### src/rtl/pipelined_csel_adder.sv
// Pipelined carry-select adder/subtractor, WIDTH bits in SEG-bit segments.
// Stage k resolves segment k by choosing between its two precomputed carry
// hypotheses using the carry registered by stage k-1. Operand segments not
// yet resolved ride along in skew registers; resolved segments travel forward.
// A single advance signal stalls the whole pipe when the consumer is not ready.
module pipelined_csel_adder #(
  parameter int WIDTH = 16,
  parameter int SEG   = 4
) (
  input  logic             CLK,
  input  logic             RST,
  input  logic             IN_VALID,
  output logic             IN_READY,
  input  logic [WIDTH-1:0] A,
  input  logic [WIDTH-1:0] B,
  input  logic             CI,
  input  logic             SUB,
  output logic             OUT_VALID,
  input  logic             OUT_READY,
  output logic [WIDTH-1:0] Y,
  output logic             CO,
  output logic             OV
);

  localparam int NSEG = WIDTH / SEG;

  // Operand skew registers; the last stage never needs raw operands again,
  // so only stages 0..NSEG-2 keep them.
  logic [WIDTH-1:0] a_r     [NSEG-1];
  logic [WIDTH-1:0] bx_r    [NSEG-1];
  // Partially resolved result, segment carry and valid for every stage.
  logic [WIDTH-1:0] y_r     [NSEG];
  logic             c_r     [NSEG];
  logic             valid_r [NSEG];
  logic             ov_r;

  // What each stage sees on its input side.
  logic [WIDTH-1:0] src_a_s  [NSEG];
  logic [WIDTH-1:0] src_bx_s [NSEG];
  logic [WIDTH-1:0] src_y_s  [NSEG];
  logic             src_c_s  [NSEG];
  logic             src_v_s  [NSEG];

  // Both carry hypotheses per segment and the selected one.
  logic [SEG:0]     sum0_s   [NSEG];
  logic [SEG:0]     sum1_s   [NSEG];
  logic [SEG:0]     sel_s    [NSEG];
  logic [WIDTH-1:0] nxt_y_s  [NSEG];
  logic             nxt_c_s  [NSEG];
  logic             nxt_ov_s;
  logic             adv_s;

  // The pipe moves whenever the output slot is empty or being taken.
  assign adv_s     = !valid_r[NSEG-1] || OUT_READY;
  assign IN_READY  = adv_s;
  assign OUT_VALID = valid_r[NSEG-1];
  assign Y         = y_r[NSEG-1];
  assign CO        = c_r[NSEG-1];
  assign OV        = ov_r;

  // Route inputs to each stage: stage 0 takes the pre-processed operand word.
  always_comb begin
    src_a_s[0]  = A;
    src_bx_s[0] = SUB ? ~B : B;
    src_c_s[0]  = SUB ? 1'b1 : CI;
    src_y_s[0]  = {WIDTH{1'b0}};
    src_v_s[0]  = IN_VALID;
    for (int k = 1; k < NSEG; k++) begin
      src_a_s[k]  = a_r[k-1];
      src_bx_s[k] = bx_r[k-1];
      src_c_s[k]  = c_r[k-1];
      src_y_s[k]  = y_r[k-1];
      src_v_s[k]  = valid_r[k-1];
    end
  end

  // Per-stage carry-select: form both hypotheses, pick by incoming carry.
  always_comb begin
    for (int k = 0; k < NSEG; k++) begin
      sum0_s[k] = {1'b0, src_a_s[k][k*SEG +: SEG]} + {1'b0, src_bx_s[k][k*SEG +: SEG]};
      sum1_s[k] = {1'b0, src_a_s[k][k*SEG +: SEG]} + {1'b0, src_bx_s[k][k*SEG +: SEG]}
                  + {{SEG{1'b0}}, 1'b1};
      if (src_c_s[k]) begin
        sel_s[k] = sum1_s[k];
      end else begin
        sel_s[k] = sum0_s[k];
      end
      nxt_y_s[k]                 = src_y_s[k];
      nxt_y_s[k][k*SEG +: SEG]   = sel_s[k][SEG-1:0];
      nxt_c_s[k]                 = sel_s[k][SEG];
    end
    // Carry into the MSB is recovered from the MSB's sum bit and operands.
    nxt_ov_s = nxt_c_s[NSEG-1] ^ (src_a_s[NSEG-1][WIDTH-1] ^ src_bx_s[NSEG-1][WIDTH-1]
                                  ^ nxt_y_s[NSEG-1][WIDTH-1]);
  end

  // Pipeline registers: clear on reset, load all stages together on advance, else hold.
  always_ff @(posedge CLK or posedge RST) begin
    if (RST) begin
      for (int k = 0; k < NSEG - 1; k++) begin
        a_r[k]  <= {WIDTH{1'b0}};
        bx_r[k] <= {WIDTH{1'b0}};
      end
      for (int k = 0; k < NSEG; k++) begin
        y_r[k]     <= {WIDTH{1'b0}};
        c_r[k]     <= 1'b0;
        valid_r[k] <= 1'b0;
      end
      ov_r <= 1'b0;
    end else if (adv_s) begin
      for (int k = 0; k < NSEG - 1; k++) begin
        a_r[k]  <= src_a_s[k];
        bx_r[k] <= src_bx_s[k];
      end
      for (int k = 0; k < NSEG; k++) begin
        y_r[k]     <= nxt_y_s[k];
        c_r[k]     <= nxt_c_s[k];
        valid_r[k] <= src_v_s[k];
      end
      ov_r <= nxt_ov_s;
    end
  end

endmodule

### config.mk
export PLATFORM = asap7
export DESIGN_NAME = pipelined_csel_adder
export DESIGN_NICKNAME = d
export VERILOG_FILES = /design/src/rtl/pipelined_csel_adder.sv
export SDC_FILE = /design/constraint.sdc
export NUM_CORES = 1
export LEC_CHECK = 0
export ABC_AREA = 1
export BUFFER_PORTS_ARGS = -buffer_cell BUFx2_ASAP7_75t_R
export CAP_MARGIN = 30
export CORE_ASPECT_RATIO = 1.2
export CORE_UTILIZATION = 64
export CORNER = TC
export CTS_CLUSTER_DIAMETER = 50
export CTS_CLUSTER_SIZE = 20
export DETAILED_ROUTE_END_ITERATION = 6
export GPL_ROUTABILITY_DRIVEN = 0
export PLACE_DENSITY = 0.86
export REMOVE_ABC_BUFFERS = 1
export SYNTH_ARGS = -nofsm -noshare
export SYNTH_HDL_FRONTEND = slang
export SYNTH_SLANG_ARGS = --single-unit
export TNS_END_PERCENT = 20
### constraint.sdc
# times in ps, capacitances in fF
create_clock -name CLK -period 1020 [get_ports CLK]
set_clock_uncertainty 15 [all_clocks]
set_input_delay 102 -clock CLK [delete_from_list [all_inputs] [get_ports CLK]]
set_output_delay 102 -clock CLK [all_outputs]
set_load 1 [all_outputs]
Yosys cells after proc, flatten, opt, wreduce, memory -nomap -nowiden. Index checks and enable logic that the tools add are counted.

Word-level logic and storage cells: 39. Output and inout bits: 20. Flip-flop bits (word level): 145. Bits of input ports: 38.

Multiplexer cells: 6. Reductions and logical operators: 2. Bitwise gates (word level): 4. Add/sub/neg operators: 8.

Operators with widths (count): $add 4x4->5 (4); $add 5x1->5 const B (4); $mux 5 (4); $mux 16 (1); $not 16->16 (1); $xor 1x1->1 (3); $logic_not 1->1 (1); $logic_or 1x1->1 (1); $mux 1 (1).

Longest topological paths before layout. Gate-level depths: netlist of run 1.

Depth after elaboration: 5. Mapped depth: 9. Gate-level depth less buffers: 8.

Worst setup path after synthesis of run 1. Ideal clock, no wire load.

Kind: input to register. From: input SUB. To: register y_r, in the netlist nxt_y_s[34]. Stages: 9. Path slack: 611.2 ps. Path buffers: 1. Arrival: 365.9 ps. Library setup time: 27.9 ps. Data required time: 977.1 ps. Cells stage by stage: BUFx6f > XOR2x1 > NAND2x1 > FAx1 > NAND3x2 > INVx2 > NAND2x2 > NAND2x1 > OAI22x1.

Longest elaborated chain between the ends: 4. Elaborated cells on any way between the ends: 5. Those cells by class: add/sub: 2; mux: 3.

Ends and longest elaborated chain: start: declaration (line 17) `input logic SUB,`; $mux 16 (line 64) `src_bx_s[0] = SUB ? ~B : B;`; $add 4x4->5 (line 80, 81); $add 5x1->5 (line 82) `+ {{SEG{1'b0}}, 1'b1};`; $mux 5 (*) (line 83) `if (src_c_s[k]) begin`; end signal: indexed assignment (line 105) `y_r[k] <= {WIDTH{1'b0}};`; end signal: indexed assignment (line 116) `y_r[k] <= nxt_y_s[k];`; end: declaration (line 32) `logic [WIDTH-1:0] y_r [NSEG];`.

Mark *: on every way between the ends. The rest lies on a longest branch, timed or not. A chain may end at the register's enable or synchronous reset.

Worst setup path after layout of run 1.
From: register valid_r, in the netlist OUT_VALID. To: output IN_READY.

Longest elaborated chain between the ends: 2.

Ends and longest elaborated chain: start: declaration (line 34) `logic valid_r [NSEG];`; start signal: indexed assignment (line 118) `valid_r[k] <= src_v_s[k];`; $logic_not 1->1 (line 54) `assign adv_s = !valid_r[NSEG-1] || OUT_READY;`; $logic_or 1x1->1 (line 54); end: declaration (line 13) `output logic IN_READY,`.

No other way between the ends.

==> results.cfg, run 1 <==
[grt]
grt_overflow = 0
grt_use_total = 0.0882
grt_pass1_vias = 4185
grt_first_pass_wirelength_um = 1810
grt_max_degree = 70

[synthesis]
yosysSeqAreaShare = 0.520
synthAdderAreaFrac = 0.0307
synth_xor_area_frac = 0.0672
synth_comb_area_leader = compound AO/OA/AOI/OAI gates
synth.area.top_cells = DFFASRHQNx1 (52%), AO21x1 (11%), NOR2x1 (9.1%)
synth_compound_area_frac = 0.183
netlist_area_um2 = 70.8
yosysWarnings = 1
synth_area_per_cell_um2 = 0.157
netlist.area_leader.share = 0.520
synth-async-reset-ratio = 1.00
synth.distinct_cells = 29
ys.flop_type = DFFASRHQNx1
yosys.area_share.simple = 0.140
ys_ff_latch = 97
synth.largest_area_cell = DFFASRHQNx1
netlist_instances = 452

[die]
fp.dieH_um = 13.5
dieArea_um2 = 157
io_pins = 58
start_util = 0.653
core_area_um2 = 108
die_w_um = 11.6
rows = 42

[layout]
stdcell_count = 685
area_growth_pct = 15.5
final_nets = 644
fillers = 567
drive_above_1_share = 0.210
diodes = 0

[clock_network]
htree_levels = 3
cts_tree = built
cts_root_buf = BUFx4
cts_resized = 0
path_clk_slew_ps = 27
clock_sinks = 97
postCtsSetupRepairBufs = 0
numCtsBuffers = 9
ctsHoldBuffers = 0
insertion_delay_ps = 65
clockBufferDepth = 2

[sta]
finalMaxSlewViolations = 0
max_slew_margin = 0.354
finalSetupTns_ps = 0
holdWs_ps = 34.9
hold_viol = 0
grt_setup_unrepaired = no
fmax_mhz = 2220
worst_pin_slew_ps = 207
setup_viol = 0
period_share = 0.441
fin_crit_ps = 450

[setup_path]
cp.required_ps = 903
worstPathMaxFanout = 45
criticalPathCategory = reg2out
critical_path.max_stage_delay_ps = 69
path_cells = NOR2x1 > BUFx3 > INVx4 > BUFx2
start_kind = register
crit_slowest_cell = INVx4
end_kind = output port
critPathArrivalTime_ps = 333

[power_and_ir_drop]
p_switching_uw = 198
sw_frac_of_total = 0.380
power.density_mw_per_mm2 = 6360
comb_power_share = 0.453
p_clk_frac = 0.113
irDropWorstVdd_mv = 2.76
seqPwrFrac = 0.433
power_leakage_uw = 0.0461
p_int_uw = 322

[routing]
wl_m4_um = 91
drt_wl_total_um = 1060
route.m3.wl_um = 589
postRouteAntennaNets = 0
drt_iter0_markers = 140
viasPerCell = 6.22
drc = 0
m2Wirelength_um = 339
routedWlPerCell_um = 1.54
vias = 4260
firstDrtPassIters = 4

[placement]
dpl.cell_count = 668
hpwlAfterDp_um = 742
portBuffers = 57

[outcome]
status = completed

[hold_path]
hp-class = in2async

[job]
cap_violations = 0
-- flip-flops by register name, indices dropped and copies added (netlist names) --
register	count
OUT_VALID	1
CO	1
OV	1
Y	16
nxt_y_s	24
c_r	3
src_v_s	3
a_r	24
bx_r	24
-- layout by cell type, fill, tap and decap left out, types with 3 or more instances in the layout --
cell	Yosys	final
INVx1	47	46
TIEHIx1	1	97
BUFx2	18	61
DFFASRHQNx1	97	97
BUFx3	3	3
XOR2x2	20	20
AO21x1	87	87
OA21x2	6	6
AND2x2	11	11
XNOR2x1	3	3
FAx1	10	10
OAI21x1	27	27
NOR2x1	74	74
OAI22x1	5	5
OR3x1	3	3
NAND2x1	13	13
AOI21x1	5	5
XOR2x1	4	4
BUFx4	0	9
-- worst max-delay path: cells and delay by family (launching register included) --
kind          cells  cell delay [ps]
simple gates      1               16
buf+inv           3              177
flops             1               68
-- cell usage after synthesis, types with 6 or more instances --
library cell  instances
OAI21x1              27
FAx1                 10
INVx1                47
BUFx2                18
NAND2x1              13
DFFASRHQNx1          97
XOR2x2               20
AND2x2               11
AO21x1               87
OA21x2                6
NOR2x1               74
-- power groups by stage --
stage	Clock, uW	Combinational, uW	Sequential, uW
4_1_cts	59.5	236	226
6_report	59.0	236	225
3_3_place_gp	0	230	228
5_1_grt	62.8	249	229
3_5_place_dp	0	235	229
2_1_floorplan	0	208	224
-- metal layers --
metal	vias to the layer above	GRT usage	share of wire
M1	1590	-	-
M2	2397	0.178	0.32
M3	232	0.196	0.56
M4	41	0.0240	0.086
M5	0	0.0339	0.034
M6	0	0	0
M7	-	0	0
-- final cells by class --
cell class,instances,area (um2),area share
Sequential cell,97,36.8,0.450
Multi-Input combinational cell,281,29.8,0.364
Timing Repair Buffer,61,4.74,0.0580
Tie cell,97,4.24,0.0519
Tap cell,84,2.45,0.0300
Inverter,49,2.23,0.0273
Clock buffer,14,1.39,0.0169
Clock inverter,2,0.160,0.00196
-- per-stage QoR --
stage | utilization | worst slack, ps | total power, uW | cell area, um2
5_1_grt | 0.754 | 552 | 540 | 81.8
3_3_place_gp | 0.737 | 478 | 458 | 79.9
4_1_cts | 0.751 | 504 | 521 | 81.4
6_report | 0.754 | 570 | 520 | 81.8
3_5_place_dp | 0.737 | 475 | 464 | 79.9
2_1_floorplan | - | 272 | 432 | 73.0
-- worst paths after layout --
path                       startpoint        to  slack (ps)  cells past startpoint
max                         OUT_VALID  IN_READY         570                      4
min in group CLK                A[12]   a_r[44]          38                      2
min reg2reg                   a_r[28]   a_r[28]          41                      1
max reg2reg                 OUT_VALID     Y[15]         585                      7
max in group asynchronous         RST        CO         814                      3
min                               RST     Y[10]          35                      2
-- cells by family after synthesis --
family,count (synthesis)
other cells,1
compound gates,132
buf+inv,73
fa+ha+maj,11
simple gates,109
flops,97
xor+xnor,29
No activity file was read; power rests on OpenSTA's default activity.
==> run 2: changes to the inputs <==
--- a/config.mk
+++ b/config.mk
@@ -9,13 +9,13 @@
 export BUFFER_PORTS_ARGS = -buffer_cell BUFx2_ASAP7_75t_R
 export CAP_MARGIN = 30
 export CORE_ASPECT_RATIO = 1.2
-export CORE_UTILIZATION = 64
+export CORE_UTILIZATION = 53
 export CORNER = TC
 export CTS_CLUSTER_DIAMETER = 50
 export CTS_CLUSTER_SIZE = 20
 export DETAILED_ROUTE_END_ITERATION = 6
 export GPL_ROUTABILITY_DRIVEN = 0
-export PLACE_DENSITY = 0.86
+export PLACE_DENSITY = 0.76
 export REMOVE_ABC_BUFFERS = 1
 export SYNTH_ARGS = -nofsm -noshare
 export SYNTH_HDL_FRONTEND = slang
==> constraint.sdc (replaced) <==
# times in ps, capacitances in fF
create_clock -name CLK -period 370 [get_ports CLK]
set_clock_uncertainty 15 [all_clocks]
set_input_delay 37 -clock CLK [delete_from_list [all_inputs] [get_ports CLK]]
set_output_delay 37 -clock CLK [all_outputs]
set_load 1 [all_outputs]
==> run 2 against run 1 <==
  * Die area up 17%
  * Flip-flop and latch count unchanged
  * Cell count up 8.2%
  * Global-route usage down 1.1 points
  * Sequential share of layout area down 2.3 points
  * Sequential power rose to 2.7 times the previous value
  * Count of clock-buffer cells in the layout unchanged
  * Via count up 1.4%
  * Non-clock buffer count up 49
  * Routed wire length up 3.2%
  * Hold slack worse by 31 ps
==> results.cfg, run 2 (synthesis gave the netlist of run 1 again) <==
[outcome]
status = completed

[power_and_ir_drop]
power_leakage_uw = 0.0508
irDropWorstVdd_mv = 7.09
p_clk_frac = 0.128
p_switching_uw = 546
power.density_mw_per_mm2 = 17100
sw_frac_of_total = 0.370
seqPwrFrac = 0.413
p_int_uw = 930
comb_power_share = 0.459

[sta]
period_share = 0.905
max_slew_margin = 0.585
setup_viol = 0
finalSetupTns_ps = 0
grt_setup_unrepaired = no
finalMaxSlewViolations = 0
fmax_mhz = 2990
hold_viol = 0
fin_crit_ps = 335
holdWs_ps = 3.90
worst_pin_slew_ps = 133

[placement]
hpwlAfterDp_um = 766
portBuffers = 57

[setup_path]
ff2ff_path_depth = 8
regToRegSetupSlack_ps = 35
start_kind = register
critPathArrivalTime_ps = 368
crit_slowest_cell = DFFASRHQNx1
crit_buf_inv = 1
path_cells = INVx1 > NAND2x1 > OA21x2 > AOI21x1 > FAx1 > FAx1 > AO21x1 > OA21x2
criticalPathCategory = reg2reg
worstPathMaxFanout = 3
regToRegStartpoint = bx_r[24]
end_kind = register
r2r_end = c_r[1]
cp.required_ps = 403
critical_path.max_stage_delay_ps = 77
cpLargestDelayFamily = adder cells
cp.depth = 8

[routing]
routedWlPerCell_um = 1.47
drt_iter0_markers = 177
postRouteAntennaNets = 0
drt_wl_total_um = 1090
drc = 0
firstDrtPassIters = 3
vias = 4321
viasPerCell = 5.83

[layout]
drive_above_1_share = 0.268
final_nets = 693
area_growth_pct = 21.8
multi_input_area_um2 = 29.8
seq_area_um2 = 36.8
fillers = 696
final_cell_mix = DFFASRHQNx1 (97), TIEHIx1 (97), BUFx2 (97)
final_util = 0.663
diodes = 0

[die]
fp.dieH_um = 14.7
die_w_um = 12.5
start_util = 0.544
dieArea_um2 = 184
core_area_um2 = 130
rows = 46
io_pins = 58

[clock_network]
numCtsBuffers = 9
htree_levels = 3
clockBufferDepth = 2
ctsHoldBuffers = 39
cts_tree = built
postCtsSetupRepairBufs = 0
cts_root_buf = BUFx4
path_clk_slew_ps = 26
insertion_delay_ps = 64
clock_sinks = 97
cts_resized = 0

[grt]
grt_use_m4 = 0.0201
use_m2 = 0.163
grt_overflow = 0
busiest_layer = M3
grt_use_total = 0.0771
grt_max_degree = 69
grt_pass1_vias = 4346
grt_use_m3 = 0.167
grt_first_pass_wirelength_um = 1880

[hold_path]
hold_start = B[12]
worstHoldEndpoint = bx_r[44]
hp-class = in2reg
worstHoldPathCells = 3

[job]
cap_violations = 0
-- run 2: cell count changes in the layout (fill, tap and decap cells not counted) --
cell and delta:
BUFx2 +36, BUFx3 +6, BUFx6f +3, BUFx8 +3, BUFx10 +1, INVx4 -1
-- run 2: worst min-delay path: stages --
cell	delay, ps
BUFx2	16
XOR2x2	27
AO21x1	19
-- run 2: metrics by stage --
| step | power [uW] | setup slack (ps) | area (um2) | cells |
|---|---|---|---|---|
| final | 1480 | 35.2 | 86.2 | 741 |
| after global placement | 1270 | -4.89 | 81.1 | 685 |
| after global routing | 1530 | 21.3 | 86.2 | 741 |
| after CTS | 1480 | 35.0 | 85.8 | 739 |
| after floorplan | 1190 | -344 | 73.0 | 524 |
| after detailed placement | 1290 | -14.1 | 81.1 | 685 |
-- run 2: layout make-up --
type | count | share of cell area
sequential | 97 | 0.427
multi-input combinational | 281 | 0.345
timing repair buffer | 110 | 0.0999
tie | 97 | 0.0492
tap | 92 | 0.0311
inverter | 49 | 0.0259
clock buffer | 14 | 0.0211
clock inverter | 1 | 0.000846
-- run 2: worst max path at each step --
| stage | startpoint | endpoint |
|---|---|---|
| floorplan | OUT_VALID | nxt_y_s[32] |
| detailed placement | SUB | nxt_y_s[35] |
| global route | bx_r[24] | c_r[1] |
| finish | bx_r[24] | c_r[1] |
| global placement | SUB | nxt_y_s[35] |
| CTS | bx_r[13] | OV |
-- run 2: layer usage --
layer	wire length, um	vias to the layer above
M5	35	0
M7	0	-
M2	393	2439
M1	-	1687
M6	0	0
M3	584	153
M4	77	42
-- run 2: power groups by stage --
| stage | Clock (uW) | Sequential, uW | Combinational [uW] |
|---|---|---|---|
| after floorplan | 0 | 618 | 573 |
| after global placement | 0 | 618 | 656 |
| after detailed placement | 0 | 621 | 669 |
| after CTS | 190 | 611 | 678 |
| after global routing | 198 | 618 | 717 |
| final | 189 | 609 | 677 |
==> run 3: changes to the inputs <==
--- a/config.mk
+++ b/config.mk
@@ -16,7 +16,6 @@
 export DETAILED_ROUTE_END_ITERATION = 6
 export GPL_ROUTABILITY_DRIVEN = 0
 export PLACE_DENSITY = 0.76
-export REMOVE_ABC_BUFFERS = 1
 export SYNTH_ARGS = -nofsm -noshare
 export SYNTH_HDL_FRONTEND = slang
 export SYNTH_SLANG_ARGS = --single-unit
==> run 3 against run 2 <==
  * Design area is essentially flat
  * Combinational power is essentially flat
  * Core utilization is essentially flat
  * Flip-flop and latch count did not move
  * First-iteration DRC count down 56%
  * Critical path type unchanged
  * Largest cell class unchanged
==> results.cfg, run 3 (synthesis gave the netlist of run 1 again) <==
[outcome]
status = completed

[clock_network]
htree_levels = 3
clockBufferDepth = 2
cts_tree = built
clock_sinks = 97
cts_root_buf = BUFx4
numCtsBuffers = 9
insertion_delay_ps = 65
path_clk_slew_ps = 27

[die]
io_pins = 58
dieArea_um2 = 184
die_w_um = 12.5
fp.dieH_um = 14.7
core_area_um2 = 130
start_util = 0.544
rows = 46

[hold_path]
worstHoldPathCells = 4
hp-class = in2reg
worstHoldEndpoint = nxt_y_s[32]
hold_start = CI

[setup_path]
critPathArrivalTime_ps = 375
regToRegSetupSlack_ps = 28
ff2ff_path_depth = 8
criticalPathCategory = reg2reg
startpoint = a_r[24]
worstPathMaxFanout = 3
cp.required_ps = 403
start_kind = register
end_kind = register
r2r_end = c_r[1]
regToRegStartpoint = a_r[24]

[sta]
fmax_mhz = 2920
worst_pin_slew_ps = 203
fin_crit_ps = 342
max_slew_margin = 0.366
period_share = 0.925
worst_slack_ps = 27.9
finalMaxSlewViolations = 0
hold_viol = 0
setup_viol = 0
grt_setup_unrepaired = no

[layout]
diodes = 0
final_nets = 693
final_cell_mix = BUFx2 (99), DFFASRHQNx1 (97), TIEHIx1 (97)
drive_above_1_share = 0.269
stdcell_count = 742
area_growth_pct = 21.8
layout_commonest_cell = BUFx2

[routing]
drt_iter0_markers = 77
viasPerCell = 5.85
routedWlPerCell_um = 1.45
drt_wl_total_um = 1080
firstDrtPassIters = 3
vias = 4340
postRouteAntennaNets = 0
drc = 0

[grt]
grt_use_total = 0.0747
grt_overflow = 0
grt_first_pass_wirelength_um = 1810
grt_max_degree = 69
grt_pass1_vias = 4074

[placement]
dpl.cell_count = 685
portBuffers = 57
dp_slack_ps = -23.3
hpwlAfterDp_um = 752

[power_and_ir_drop]
power_leakage_uw = 0.0507
irDropWorstVdd_mv = 6.55
power.density_mw_per_mm2 = 17200

[job]
cap_violations = 0
[run 3: cell count changes in the layout (fill, tap and decap cells not counted), sizes merged]
| cell | change |
|---|---|
| BUF | +2 |
| INV | -1 |
[run 3: report_power, final]
group	internal (uW)	total [uW]	leakage, uW	switching [uW]
Clock	105	202	0.00271	96.6
Sequential	503	611	0.0169	109
Combinational	333	674	0.0311	341
Total	941	1490	0.0507	546
[run 3: cell type report]
class / count / area (um2)
flip-flops and latches: 97 / 36.8
clock buffers: 16 / 2.10
fillers: 694 / 43.9
well taps: 92 / 2.68
multi-input cells: 281 / 29.8
tie cells: 97 / 4.24
inverters: 49 / 2.23
repair buffers: 110 / 8.43
[run 3: worst max-delay path, cell delays in order, from the launching register on]
cell,delay [ps]
DFFASRHQNx1,76
INVx1,20
NAND2x1,19
OA21x2,25
AOI21x1,12
FAx1,32
FAx1,67
AO21x1,33
OA21x2,24
[run 3: through the flow]
| step | cell area [um2] | power [uW] | setup TNS [ps] | util | hold slack, ps |
|---|---|---|---|---|---|
| after floorplan | 75.0 | 1200 | 0 | - | 29.9 |
| after CTS | 86.2 | 1490 | 0 | 0.663 | 3.28 |
| after detailed placement | 81.1 | 1290 | -45.9 | 0.624 | 41.9 |
| after global placement | 81.1 | 1280 | -15.5 | 0.624 | 41.6 |
| final | 86.2 | 1490 | 0 | 0.663 | 5.50 |
| after global routing | 86.2 | 1550 | 0 | 0.663 | 2.04 |
[run 3: worst max-delay path by stage]
| stage | slack, ps | depth (start not counted) | to |
|---|---|---|---|
| 3_3_place_gp | -9 | 9 | nxt_y_s[34] |
| 4_1_cts | 29 | 8 | c_r[1] |
| 2_1_floorplan | 26 | 9 | nxt_y_s[34] |
| 5_1_grt | 17 | 8 | c_r[1] |
| 6_report | 28 | 8 | c_r[1] |
| 3_5_place_dp | -23 | 9 | nxt_y_s[34] |
[run 3: what timing repair did]
| action | CTS | global route |
|---|---|---|
| endpoints found under the setup margin | 0 | 0 |
| endpoints found under the hold margin | 63 | 0 |
| setup buffers | 0 | 0 |
| gates resized for setup | 0 | 0 |
| hold buffers | 41 | 0 |
[run 3: layer usage]
layer	share of wire	GRT usage	vias up	wire length [um]
M1	-	-	1690	-
M2	0.38	0.167	2433	406
M3	0.51	0.150	176	548
M4	0.067	0.0218	41	72
M5	0.044	0.0285	0	47
M6	0	0	0	0
M7	0	0	-	0
